## config.mk

```make
export PLATFORM = ihp-sg13g2
export DESIGN_NAME = alu_mc
export DESIGN_NICKNAME = d
export VERILOG_FILES = /design/src/rtl/alu_pkg.sv /design/src/rtl/alu_mul_iter.sv /design/src/rtl/alu_mc.sv
export SDC_FILE = /design/constraint.sdc
export NUM_CORES = 1
export LEC_CHECK = 0
export BUFFER_PORTS_ARGS = -buffer_cell sg13g2_buf_2
export CAP_MARGIN = 30
export CORE_AREA = 18 18 230 233
export CTS_CLUSTER_SIZE = 8
export DETAILED_ROUTE_END_ITERATION = 10
export DIE_AREA = 0 0 248 251
export HOLD_SLACK_MARGIN = 0.1
export PLACE_DENSITY = 0.81
export RECOVER_POWER = 25
export SYNTH_ARGS = -nofsm -noshare
export SYNTH_HDL_FRONTEND = slang
export SYNTH_HIERARCHICAL = 1
export SYNTH_SLANG_ARGS = --single-unit
```

## constraint.sdc

```tcl
create_clock -name clk -period 3.2 [get_ports clk]
set_clock_uncertainty 0.05 [all_clocks]
set_input_delay 0.16 -clock clk [delete_from_list [all_inputs] [get_ports clk]]
set_output_delay 0.16 -clock clk [all_outputs]
set_load 0.02 [all_outputs]
```

## src/rtl/alu_pkg.sv

```systemverilog
// Shared types for the multi-cycle ALU: operation codes, FSM states, control width.
package alu_pkg;

    localparam int ALU_CTRL_WIDTH = 3;

    typedef enum logic [ALU_CTRL_WIDTH-1:0] {
        ALU_ADD  = 3'b000,
        ALU_SUB  = 3'b001,
        ALU_AND  = 3'b010,
        ALU_OR   = 3'b011,
        ALU_XOR  = 3'b100,
        ALU_SLT  = 3'b101,
        ALU_SLTU = 3'b110,
        ALU_MUL  = 3'b111
    } alu_op_t;

    typedef enum logic [1:0] {
        IDLE,
        MUL,
        DONE
    } state_t;

endpackage

```

## src/rtl/alu_mul_iter.sv

```systemverilog
// Shift-add multiplier datapath: one partial product per step, fixed DATA_WIDTH steps.
module alu_mul_iter
    import alu_pkg::*;
#(
    parameter int DATA_WIDTH = 32
) (
    input  logic                  clk,
    input  logic                  rst,
    input  logic                  load,
    input  logic                  step,
    input  logic [DATA_WIDTH-1:0] a,
    input  logic [DATA_WIDTH-1:0] b,
    output logic [DATA_WIDTH-1:0] acc_next,
    output logic                  last
);

    localparam int CNT_W = $clog2(DATA_WIDTH + 1);

    logic [DATA_WIDTH-1:0] mcand;
    logic [DATA_WIDTH-1:0] mplier;
    logic [DATA_WIDTH-1:0] acc;
    logic [CNT_W-1:0]      cnt;

    // acc_next is the accumulator after the current step; the top latches it on the last step
    always_comb begin
        acc_next = acc + (mplier[0] ? mcand : '0);
    end

    assign last = (cnt == CNT_W'(DATA_WIDTH - 1));

    always_ff @(posedge clk) begin
        if (rst) begin
            mcand  <= '0;
            mplier <= '0;
            acc    <= '0;
            cnt    <= '0;
        end else if (load) begin
            mcand  <= a;
            mplier <= b;
            acc    <= '0;
            cnt    <= '0;
        end else if (step) begin
            acc    <= acc_next;
            mcand  <= mcand << 1;
            mplier <= mplier >> 1;
            cnt    <= cnt + 1'b1;
        end
    end

endmodule

```

## src/rtl/alu_mc.sv

```systemverilog
// Multi-cycle ALU with valid/ready handshakes; single-cycle ops finish in one cycle, MUL iterates.
module alu_mc
    import alu_pkg::*;
#(
    parameter int DATA_WIDTH = 32
) (
    input  logic                      clk,
    input  logic                      rst,
    input  logic                      in_valid,
    output logic                      in_ready,
    input  logic [ALU_CTRL_WIDTH-1:0] ALUctrl,
    input  logic [DATA_WIDTH-1:0]     ALUop1,
    input  logic [DATA_WIDTH-1:0]     ALUop2,
    output logic                      out_valid,
    input  logic                      out_ready,
    output logic [DATA_WIDTH-1:0]     ALUout,
    output logic                      EQ,
    output logic                      busy
);

    state_t                state;
    state_t                state_next;
    alu_op_t               op;
    logic [DATA_WIDTH-1:0] single_res;
    logic [DATA_WIDTH-1:0] mul_acc_next;
    logic                  mul_last;
    logic                  accept;
    logic                  mul_load;
    logic                  mul_step;

    assign op        = alu_op_t'(ALUctrl);
    assign in_ready  = (state == IDLE);
    assign out_valid = (state == DONE);
    assign busy      = (state == MUL);
    assign accept    = in_ready && in_valid;
    assign mul_load  = accept && (op == ALU_MUL);
    assign mul_step  = (state == MUL);

    always_comb begin
        single_res = '0;
        case (op)
            ALU_ADD:  single_res = ALUop1 + ALUop2;
            ALU_SUB:  single_res = ALUop1 - ALUop2;
            ALU_AND:  single_res = ALUop1 & ALUop2;
            ALU_OR:   single_res = ALUop1 | ALUop2;
            ALU_XOR:  single_res = ALUop1 ^ ALUop2;
            ALU_SLT:  single_res = {{(DATA_WIDTH-1){1'b0}}, $signed(ALUop1) < $signed(ALUop2)};
            ALU_SLTU: single_res = {{(DATA_WIDTH-1){1'b0}}, ALUop1 < ALUop2};
            default:  single_res = '0;
        endcase
    end

    always_comb begin
        state_next = state;
        case (state)
            IDLE: if (in_valid)  state_next = (op == ALU_MUL) ? MUL : DONE;
            MUL:  if (mul_last)  state_next = DONE;
            DONE: if (out_ready) state_next = IDLE;
            default:             state_next = IDLE;
        endcase
    end

    always_ff @(posedge clk) begin
        if (rst) begin
            state  <= IDLE;
            ALUout <= '0;
            EQ     <= 1'b0;
        end else begin
            state <= state_next;
            if (accept) begin
                EQ <= (ALUop1 == ALUop2);
                if (op != ALU_MUL) ALUout <= single_res;
            end
            if (mul_step && mul_last) ALUout <= mul_acc_next;
        end
    end

    alu_mul_iter #(
        .DATA_WIDTH(DATA_WIDTH)
    ) u_mul (
        .clk      (clk),
        .rst      (rst),
        .load     (mul_load),
        .step     (mul_step),
        .a        (ALUop1),
        .b        (ALUop2),
        .acc_next (mul_acc_next),
        .last     (mul_last)
    );

endmodule
```

==> summary.md, run 1 <==
| Metric | Value |
|---|---|
| CP startpoint kind | register |
| Via density | ~6.7 |
| Clock tree buffer depth | 3 |
| Number of antenna violations at the first check in global routing | 0 |
| Worst hold path class | in -> reg |
| Tmin final | approximately 2800 ps |
| Final hold violations | 0 |
| Warnings from Yosys | 4 |
| Violated checks | max-fanout violations |
| Drt wl/cell | 26.7 microns |
| Share of layout cells above drive strength 1 | 0.0550 |
| Post-Synthesis Cell Area | 0.0265 sq mm |
| Hold-critical path depth | 4 |
| Initial DRC Count | 1,652 |
| CTS tree | built |
| Outcome | complete, but fails checks |
| Worst vdd ir | between 10,000 and 15,000 uV |
| Tapcells | 0 |
| Setup crit end kind | register |
| Worst Max-Slew Pin Slew | 502 ps |
| R2R setup slack | roughly 420 ps |
| R2r startpoint | u_mul/mcand[0] |
| Cell family with most CP delay | compound AO/OA/AOI/OAI gates |
| Placed instance area | 0.0275 sq mm |
| H-tree Lvls | 5 |
| Starting density of the core | 0.591 |
| HP Start | ALUop2[16] |
| Setup ws final | 420 ps |
| CP max-delay cell | a221oi_1 |
| Final wirelength | approximately 67,000 microns |
| Post-route cell area | roughly 0.03 sq mm |
| Max-fanout violation count | 1 |
| Die area | between 0.06 and 0.07 sq mm |
| Placed Instances | between 2k and 2.5k |
| Seq/Total Area, Yosys | 0.253 |
| RePlAce Congestion | 0.576 |
| Global Route Usage Sum | 0.140 |
| Ant diodes | 0 |
| Num Clock Sinks | roughly 140 |
| # IOs | 107 |
| Power Dens Cells | 182 mW/mm^2 |
| Area contributors post-synth | dfrbpq_1 (25%), nand2_1 (8.6%), a21oi_1 (7.9%) |
| Rows | 56 |
| Post-CTS setup buffers | 0 |
| Clock buffer count from CTS | slightly below 50 |
| GRT overflow | 0 |
| Worst reg-to-reg path cell count | 17 |
| Syn avg cell area | 12.1 sq um |
| Yosys top cell by area | dfrbpq_1 |
| Setup CP Type | reg -> reg |
| CP Data Required Time | 3400 ps |
| Max cap viols | 0 |
| DRC | 0 |
| Vias in the first global route | between 15k and 20k |
| Worst Path Buf+Inv | 0 |
| CP cell instances | a22oi_1 > nor2_1 > a21oi_1 > a221oi_1 > a22oi_1 > o21ai_1 > nand4_1 > and4_1 > xnor2_1 > nand2_1 > xnor2_1 > nand2b_1 > o21ai_1 > a21oi_1 > nand3_1 > or2_1 > nand3_1 |
| Die Y | 251 microns |
| Multi-input gate area | 0.0170 sq mm |
| Input/output buffers | about 110 |
| Clk Latency, worst-skew pair | 390 ps |
| Hold Worst Slack | 133 ps |
| CTS clk-pin slew, worst paths | 30 ps |
| Reg area | about 0.0067 sq mm |
| Clock root cell | buf_8 |
| LEAKAGE | approximately 1.1 uW |
| CP arrival | 2980 ps |
| First-pass GRT wire length | approximately 100,000 microns |
| Max Fclk | 0.360 GHz |
| Largest net degree at the start of global routing | 17 |
| # fillers | 2,371 |
| Yosys reg bits | ~140 |
| Slew margin rel. | 0.800 |
| Setup-failing EPs final | 0 |
| Post-synthesis cell type count | 41 |
| Area Overhead vs Synth | 12.8% |
| Fin cells | 2,507 |
| Post-synth top area share | 0.253 |
| Pre-antenna DRT Iters | 5 |
| Setup TNS | 0 ps |
| CP max FO | 7 |
| Gate Count Post-Synth | between 2k and 2.5k |
| Via count of the routed design | 16.7k |
| Die width | 248 microns |
| Core Area | roughly 0.045 sq mm |
| Ys flop type | dfrbpq_1 |
| Hpwl dp | ~53,000 microns |
| Dpl ws | 458 ps |
| Largest stage delay on the critical path | 420 ps |
| Post-route ant nets | 0 |
| FF-to-FF End | ALUout[14] |
| WHS Endpoint | u_mul/mplier[16] |
| RSZ-0062 raised after global routing | false |
| Slew Limit Fails | 0 |
| # nets final | between 2k and 3k |
| Crit share post-route | 0.869 |
synthesized netlist by cell type, types with 2 or more instances:
| cell | number |
|---|---|
| nand2_1 | 315 |
| a21oi_1 | 231 |
| o21ai_1 | 231 |
| nor2_1 | 214 |
| buf_1 | 163 |
| dfrbpq_1 | 137 |
| xnor2_1 | 99 |
| inv_1 | 95 |
| a221oi_1 | 73 |
| nand3_1 | 69 |
| nor3_1 | 56 |
| xor2_1 | 50 |
| a22oi_1 | 49 |
| mux2_1 | 49 |
| nand2b_1 | 48 |
| nor2b_1 | 48 |
| and2_1 | 44 |
| a21o_1 | 31 |
| or2_1 | 28 |
| nand4_1 | 26 |
| buf_8 | 24 |
| buf_2 | 18 |
| nor4_1 | 16 |
| nand3b_1 | 15 |
| and3_1 | 14 |
| buf_4 | 14 |
| and4_1 | 6 |
| a21oi_2 | 5 |
| or3_1 | 5 |
| buf_16 | 3 |
| inv_2 | 3 |
| nor3_2 | 3 |
| or4_1 | 3 |
| or2_2 | 2 |
| tiehi | 2 |
power breakdown:
part	switching, uW	total (uW)	internal [uW]
combinational	530	834	303
sequential	27.7	2410	2380
clock	699	2190	1490
total	1260	5430	4180
logic make-up after synthesis:
group	Yosys count	synth area share
buffers and inverters	320	0.105
other	2	0.000548
and+or+nand+nor	917	0.289
muxes	50	0.0343
xor gates and xnor gates	149	0.0816
DFF	137	0.253
AOI/OAI and AO/OA	620	0.236
worst min-delay path: stages:
cell and delay (ps):
buf_2 70, buf_1 160, nand2_1 70, a21oi_1 60
sequential cells by signal (all words and copies together), names as in the netlist:
name          flops
u_mul/mcand      32
EQ                1
ALUout           32
u_mul/mplier     32
u_mul/acc        32
u_mul/cnt         6
state             2
cells in the final DEF (no fill, tap or decap), types with 26 or more instances in the layout:
| cell type | count |
|---|---|
| tiehi | 137 |
| nor2b_1 | 48 |
| nand2_1 | 315 |
| buf_2 | 70 |
| a22oi_1 | 49 |
| a221oi_1 | 73 |
| nand2b_1 | 48 |
| nand4_1 | 26 |
| nor3_1 | 56 |
| dfrbpq_1 | 137 |
| xnor2_1 | 99 |
| inv_1 | 104 |
| buf_1 | 215 |
| a21o_1 | 31 |
| dlygate4sd3_1 | 56 |
| and2_1 | 44 |
| buf_8 | 33 |
| o21ai_1 | 231 |
| a21oi_1 | 231 |
| nor2_1 | 214 |
| or2_1 | 28 |
| nand3_1 | 69 |
| mux2_1 | 49 |
| xor2_1 | 50 |
cell type report:
class,count,area share
multi-input combinational,1736,0.568
sequential,137,0.225
timing repair buffer,341,0.104
clock buffer,49,0.0503
tie,137,0.0333
inverter,98,0.0180
clock inverter,9,0.00164
worst max path at each step:
stage,cells after the start,to,slack [ps],start
floorplan,18,ALUout[31],920,u_mul/mcand[0]
global placement,16,ALUout[31],550,u_mul/mcand[0]
detailed placement,16,ALUout[31],460,u_mul/mcand[0]
CTS,16,ALUout[31],420,u_mul/mcand[0]
global route,16,ALUout[31],150,u_mul/mcand[0]
finish,17,ALUout[14],420,u_mul/mcand[0]
metrics by stage:
| stage | power [uW] | utilization |
|---|---|---|
| 2_1_floorplan | 2990 | - |
| 3_3_place_gp | 3180 | 0.614 |
| 3_5_place_dp | 3190 | 0.614 |
| 4_1_cts | 5410 | 0.669 |
| 5_1_grt | 5600 | 0.667 |
| 6_report | 5430 | 0.667 |
what timing repair did:
item / in CTS / in global routing
endpoints found under the hold margin: 60 / 0
hold buffers: 56 / 0
gates resized for setup: 0 / 0
metal layers:
metal / part of all wire / routed length [microns] / global-route usage / vias to the layer above
Metal5: 0.0043 / 287 / 0.000333 / -
Metal4: 0.097 / 6480 / 0.0113 / 39
Metal3: 0.44 / 29400 / 0.222 / 1014
Metal2: 0.46 / 30800 / 0.342 / 7580
Metal1: - / - / - / 8071
(Power assumes the default switching activity.)
==> run 2, diff against run 1 <==
--- a/config.mk
+++ b/config.mk
@@ -14,6 +14,7 @@
 export HOLD_SLACK_MARGIN = 0.1
 export PLACE_DENSITY = 0.81
 export RECOVER_POWER = 25
+export REMOVE_ABC_BUFFERS = 1
 export SYNTH_ARGS = -nofsm -noshare
 export SYNTH_HDL_FRONTEND = slang
 export SYNTH_HIERARCHICAL = 1
==> run 2 against run 1 <==
Against the previous run:
- the run still ends with max-fanout violations unresolved
- maximum frequency fell by 6.6%
- utilization fell by 0.081 points
- first-iteration DRC count rose by 8.4%
- register-to-register slack got worse by 200 ps
- flip-flop and latch count did not move
- sequential power barely moved
- sequential share of layout area barely moved
- non-clock buffer count fell by 3
- critical path type unchanged
- critical endpoint unchanged
==> summary.md, run 2 (synthesized netlist as in run 1, its figures left out) <==
| Metric | Value |
|---|---|
| First-pass GRT wire length | 103,000 microns (about the same) |
| CP max FO | 7 (unchanged) |
| H-tree Lvls | 5 (unchanged) |
| Commonest non-fill, non-tap cell in the layout | nand2_1 (unchanged) |
| Setup ws final | 224 ps (was 420 ps) |
| Max Fclk | 0.336 GHz (was 0.360 GHz) |
| Post-route cell area | 0.0299 sq mm (about the same) |
| Tapcells | 0 (unchanged) |
| Clk Latency, worst-skew pair | 370 ps (was 390 ps) |
| Initial DRC Count | 1,791 (was 1,652) |
| Sw power | 1230 uW (was 1260 uW) |
| Die Y | 251 microns (unchanged) |
| Vias in the first global route | 15.4k (was 15.6k) |
| CTS tree | built (unchanged) |
| Placed instance area | 0.0275 sq mm (about the same) |
| Post_cts resized | 0 (unchanged) |
| Via density | 6.66 (about the same) |
| LEAKAGE | 1.08 uW (was 1.07 uW) |
| Post-route ant nets | 0 (unchanged) |
| # nets final | 2,568 (was 2,571) |
| Pre-antenna DRT Iters | 6 (was 5) |
| Worst vdd ir | 3580 uV (was 14,000 uV) |
| CP Data Required Time | 3390 ps (was 3400 ps) |
| Clock root cell | buf_8 (unchanged) |
| Input/output buffers | 106 (unchanged) |
| CTS clk-pin slew, worst paths | 30 ps (about the same) |
| Final hold violations | 0 (unchanged) |
| Power Dens Cells | 181 mW/mm^2 (was 182 mW/mm^2) |
| DRC | 0 (unchanged) |
| Starting density of the core | 0.591 (unchanged) |
| Core Area | 0.0448 sq mm (unchanged) |
| CP startpoint kind | register (unchanged) |
| Hpwl dp | 52,800 microns (was 53,200 microns) |
| Number of antenna violations at the first check in global routing | 0 (unchanged) |
| Num Clock Sinks | 137 (unchanged) |
| Max-fanout violation count | 1 (unchanged) |
| Clock tree buffer depth | 3 (unchanged) |
| Internal | 4170 uW (was 4180 uW) |
| Slew margin rel. | 0.692 (was 0.800) |
| Slew Limit Fails | 0 (unchanged) |
| Ant diodes | 0 (unchanged) |
| Rows | 56 (unchanged) |
| Final wirelength | 66,800 microns (was 66,900 microns) |
| # IOs | 107 (unchanged) |
| Clock power frac | 0.401 (was 0.403) |
| RePlAce Congestion | 0.567 (was 0.576) |
| # fillers | 2,351 (was 2,371) |
| Tmin final | 2980 ps (was 2780 ps) |
| Sw frac | 0.228 (was 0.231) |
| GRT overflow | 0 (unchanged) |
| Die area | 0.0622 sq mm (unchanged) |
| Clock buffer count from CTS | 49 (unchanged) |
| Area Overhead vs Synth | 12.7% (was 12.8%) |
| Setup-failing EPs final | 0 (unchanged) |
| Crit share post-route | 0.930 (was 0.869) |
| Setup crit end kind | register (unchanged) |
| Dpl ws | 415 ps (was 458 ps) |
| Largest net degree at the start of global routing | 17 (unchanged) |
| Die width | 248 microns (unchanged) |
| Setup CP Type | reg -> reg (unchanged) |
| Violated checks | max-fanout violations (unchanged) |
| CP arrival | 3160 ps (was 2980 ps) |
| Via count of the routed design | 16.7k (about the same) |
| Setup TNS | 0 ps (unchanged) |
| Outcome | complete, but fails checks (unchanged) |
| Max cap viols | 0 (unchanged) |
| RSZ-0062 raised after global routing | false (unchanged) |
| Worst hold path class | in -> reg (unchanged) |
| Worst Max-Slew Pin Slew | 771 ps (was 502 ps) |
| Drt wl/cell | 26.7 microns (about the same) |
| Share of layout cells above drive strength 1 | 0.0559 (was 0.0550) |
| Seq pwr share | 0.446 (was 0.443) |
| Global Route Usage Sum | 0.140 (about the same) |
| Combinational Power Share | 0.153 (about the same) |
| Final Util | 0.666 (was 0.667) |
| Highest-count cells in the layout ignoring fill and taps | nand2_1 (315), o21ai_1 (231), a21oi_1 (231), nor2_1 (214), buf_1 (212) (was nand2_1 (315), o21ai_1 (231), a21oi_1 (231), buf_1 (215), nor2_1 (214)) |
-- run 2: what timing repair did --
action                                 CTS  global route
hold buffers                            54             0
setup buffers                            0             0
endpoints found under the hold margin   55             0
-- run 2: routing by layer --
| metal | up-vias | wire (microns) | GRT usage | part of all wire |
|---|---|---|---|---|
| Metal5 | - | 85 | 0 | 0.0013 |
| Metal4 | 16 | 6540 | 0.0121 | 0.098 |
| Metal3 | 1031 | 28800 | 0.214 | 0.43 |
| Metal2 | 7557 | 31300 | 0.352 | 0.47 |
| Metal1 | 8064 | - | - | - |
-- run 2: path summary, 6_finish.rpt --
kind | startpoint | to | slack [ps] | cells after the start
min reg2reg | ALUout[10] | ALUout[10] | 240 | 2
min | ALUop2[30] | u_mul/mplier[30] | 130 | 4
max | u_mul/acc[0] | ALUout[14] | 220 | 17
max reg2reg | u_mul/acc[0] | ALUout[14] | 220 | 17
-- run 2: power groups by stage --
stage               logic [uW]  clock network, uW  registers [uW]
finish                     827               2170            2410
global route               899               2260            2410
floorplan                  455                  0            2440
detailed placement         762                  0            2430
CTS                        806               2170            2410
global placement           743                  0            2430
-- run 2: through the flow --
step                total power (uW)  hold WS (ps)  std cells
global placement                3170           236       2392
floorplan                       2890           163       2108
detailed placement              3190           240       2392
CTS                             5380           101       2504
finish                          5410           130       2504
global route                    5580           114       2504
-- run 2: area by class of cell --
| type | instances | area [sq um] | area share |
|---|---|---|---|
| clock buffers | 49 | 1500 | 0.0504 |
| clock inverters | 9 | 49.0 | 0.00164 |
| repair buffers | 338 | 3070 | 0.103 |
| tie cells | 137 | 994 | 0.0333 |
| inverters | 98 | 539 | 0.0180 |
| flip-flops and latches | 137 | 6710 | 0.225 |
| multi-input cells | 1736 | 17000 | 0.569 |
-- run 2: worst max-delay path, cell delays in order, from the launching register on --
cell      delay, ps
dfrbpq_1        230
a22oi_1         140
nor2_1          190
a21oi_1         150
a221oi_1        420
a22oi_1         170
o21ai_1         220
nand4_1         180
and4_1          140
xnor2_1         110
nand2_1          90
xnor2_1         160
nand2b_1        110
o21ai_1          50
a21oi_1         140
nand3_1         110
or2_1           130
nand3_1          50
==> run 3, diff against run 2 <==
==> constraint.sdc (replaced) <==
create_clock -name clk -period 3.2 [get_ports clk]
set_clock_uncertainty 0.05 [all_clocks]
set_input_delay 0.64 -clock clk [delete_from_list [all_inputs] [get_ports clk]]
set_output_delay 0.64 -clock clk [all_outputs]
set_load 0.02 [all_outputs]
==> run 3 against run 2 <==
Against the previous run:
- the flow still finishes with violations (max-fanout violations)
- sequential share of layout area is 0.63 points higher
- worst setup slack better by 48 ps
- global-route usage is 0.082 points lower
- count of clock-buffer cells in the layout stayed put
- utilization is 1.8 points lower
- first-iteration DRC count is 15% lower
- cell area is 2.7% lower
- maximum frequency is 1.7% higher
- via count is 0.67% lower
- die area stayed put
- sequential power hardly changed
- critical path type unchanged
==> summary.md, run 3 (synthesized netlist as in run 1, its figures left out) <==
| Metric | Value |
|---|---|
| Outcome | complete, but fails checks (unchanged) |
| Violated checks | max-fanout violations (unchanged) |
| Drt wl/cell | 27.1 microns (was 26.7 microns) |
| Via count of the routed design | 16.6k (was 16.7k) |
| Area Overhead vs Synth | 9.59% (was 12.7%) |
| H-tree Lvls | 5 (unchanged) |
| Die width | 248 microns (unchanged) |
| Share of layout cells above drive strength 1 | 0.0594 (was 0.0559) |
| CP startpoint kind | register (unchanged) |
| # fillers | 2,486 (was 2,351) |
| Post_cts resized | 0 (unchanged) |
| Max cap viols | 0 (unchanged) |
| FF-to-FF End | ALUout[30] (was ALUout[14]) |
| R2R setup slack | 270 ps (was 220 ps) |
| Post-route ant nets | 0 (unchanged) |
| CP max FO | 8 (was 7) |
| Largest stage delay on the critical path | 360 ps (was 420 ps) |
| Clock buffer count from CTS | 49 (unchanged) |
| Die Y | 251 microns (unchanged) |
| Die area | 0.0622 sq mm (unchanged) |
| Global Route Usage Sum | 0.139 (was 0.140) |
| CTS tree | built (unchanged) |
| Input/output buffers | 106 (unchanged) |
| Worst vdd ir | 5620 uV (was 3580 uV) |
| Worst reg-to-reg path cell count | 14 (was 17) |
| Rows | 56 (unchanged) |
| Slew margin rel. | 0.800 (was 0.692) |
| Vias in the first global route | 15.7k (was 15.4k) |
| # IOs | 107 (unchanged) |
| Num Clock Sinks | 137 (unchanged) |
| Tapcells | 0 (unchanged) |
| Setup crit end kind | register (unchanged) |
| Starting density of the core | 0.591 (unchanged) |
| Via density | 6.74 (was 6.66) |
| WHS Endpoint | ALUout[17] (was u_mul/mplier[30]) |
| CP arrival | 3130 ps (was 3160 ps) |
| Worst Max-Slew Pin Slew | 501 ps (was 771 ps) |
| Max-fanout violation count | 1 (unchanged) |
| Crit share post-route | 0.915 (was 0.930) |
| Ant diodes | 0 (unchanged) |
| Core Area | 0.0448 sq mm (unchanged) |
| Hpwl dp | 52,800 microns (about the same) |
| Pre-antenna DRT Iters | 5 (was 6) |
| Slew Limit Fails | 0 (unchanged) |
| First-pass GRT wire length | 103,000 microns (about the same) |
| CP Data Required Time | 3400 ps (was 3390 ps) |
| RePlAce Congestion | 0.602 (was 0.567) |
| R2r startpoint | u_mul/mplier[0] (was u_mul/acc[0]) |
| Clock tree buffer depth | 3 (unchanged) |
| CTS clk-pin slew, worst paths | 30 ps (about the same) |
| Post-CTS setup buffers | 0 (unchanged) |
| Largest net degree at the start of global routing | 17 (unchanged) |
| Power Dens Cells | 185 mW/mm^2 (was 181 mW/mm^2) |
| # nets final | 2,522 (was 2,568) |
| Cts hold-fix bufs | 0 (was 54) |
| Max Fclk | 0.342 GHz (was 0.336 GHz) |
| Highest-count cells in the layout ignoring fill and taps | nand2_1 (315), o21ai_1 (231), a21oi_1 (231), nor2_1 (214), buf_1 (214) (was nand2_1 (315), o21ai_1 (231), a21oi_1 (231), nor2_1 (214), buf_1 (212)) |
| Worst hold path class | reg -> reg (was in -> reg) |
| HP Start | ALUout[17] (was ALUop2[30]) |
| Initial DRC Count | 1,523 (was 1,791) |
| Commonest non-fill, non-tap cell in the layout | nand2_1 (unchanged) |
| Fin cells | 2,458 (was 2,504) |
| DRC | 0 (unchanged) |
| Clock root cell | buf_8 (unchanged) |
| RSZ-0062 raised after global routing | false (unchanged) |
| Cell mode on critical path | o21ai_1 |
| Clk Latency, worst-skew pair | 380 ps (was 370 ps) |
| Setup TNS | 0 ps (unchanged) |
| Final wirelength | 66,500 microns (was 66,800 microns) |
| Hold-critical path depth | 2 (was 4) |
| Tmin final | 2930 ps (was 2980 ps) |
| Setup-failing EPs final | 0 (unchanged) |
| Setup CP Type | reg -> reg (unchanged) |
| Final hold violations | 0 (unchanged) |
| CP max-delay cell | a221oi_1 (unchanged) |
| GRT overflow | 0 (unchanged) |
| CP cell instances | buf_1 > and2_1 > nand3_1 > nand3_1 > o21ai_1 > a221oi_1 > a21oi_2 > o21ai_1 > o21ai_1 > a221oi_1 > a221oi_1 > xnor2_1 > o21ai_1 > nor3_2 (was a22oi_1 > nor2_1 > a21oi_1 > a221oi_1 > a22oi_1 > o21ai_1 > nand4_1 > and4_1 > xnor2_1 > nand2_1 > xnor2_1 > nand2b_1 > o21ai_1 > a21oi_1 > nand3_1 > or2_1 > nand3_1) |
| Number of antenna violations at the first check in global routing | 0 (unchanged) |
| Placed Instances | 2,396 (was 2,392) |
| LEAKAGE | 1.09 uW (was 1.08 uW) |
==> run 3: worst max-delay path by stage <==
stage / slack, ps / from / endpoint
after floorplan: -1640 / state[0] / ALUout[27]
after global placement: 320 / ALUop1[20] / ALUout[30]
after detailed placement: 290 / ALUop1[20] / ALUout[30]
after CTS: 280 / u_mul/mplier[0] / ALUout[14]
after global routing: 40 / u_mul/mplier[0] / ALUout[30]
final: 270 / u_mul/mplier[0] / ALUout[30]
==> run 3: critical path, delay by kind of cell, from the launching register on <==
family          cells  cell delay, ps
compound gates      8            1570
simple gates        4             510
flops               1             290
buf+inv             1             210
xor+xnor            1             170
==> run 3: through the flow <==
step	area (sq um)	power [uW]	hold slack, ps	utilization	worst slack (ps)
4_1_cts	29100	5370	246	0.649	276
3_5_place_dp	27500	3200	239	0.614	287
5_1_grt	29000	5560	262	0.648	43.3
3_3_place_gp	27500	3180	236	0.614	322
2_1_floorplan	25200	2890	231	-	-1640
6_report	29000	5380	245	0.648	272
==> run 3: layout make-up <==
cell class                 count  area (sq um)  share of cell area
multi-input combinational   1736         17000               0.585
sequential                   137          6710               0.231
timing repair buffer         292          2260              0.0778
clock buffer                  49          1500              0.0518
tie                          137           994              0.0342
inverter                      98           539              0.0186
clock inverter                 9          49.0             0.00169
==> run 3: power breakdown <==
group | total (uW) | switching (uW) | internal [uW]
sequential | 2410 | 29.7 | 2380
combinational | 791 | 523 | 268
clock | 2180 | 689 | 1490
total | 5380 | 1240 | 4140
==> run 3: metal layers <==
metal,up-vias,global-route usage,wire length (microns)
Metal5,-,0,189
Metal2,7593,0.344,30600
Metal4,25,0.0136,6670
Metal1,7974,-,-
Metal3,965,0.217,29100
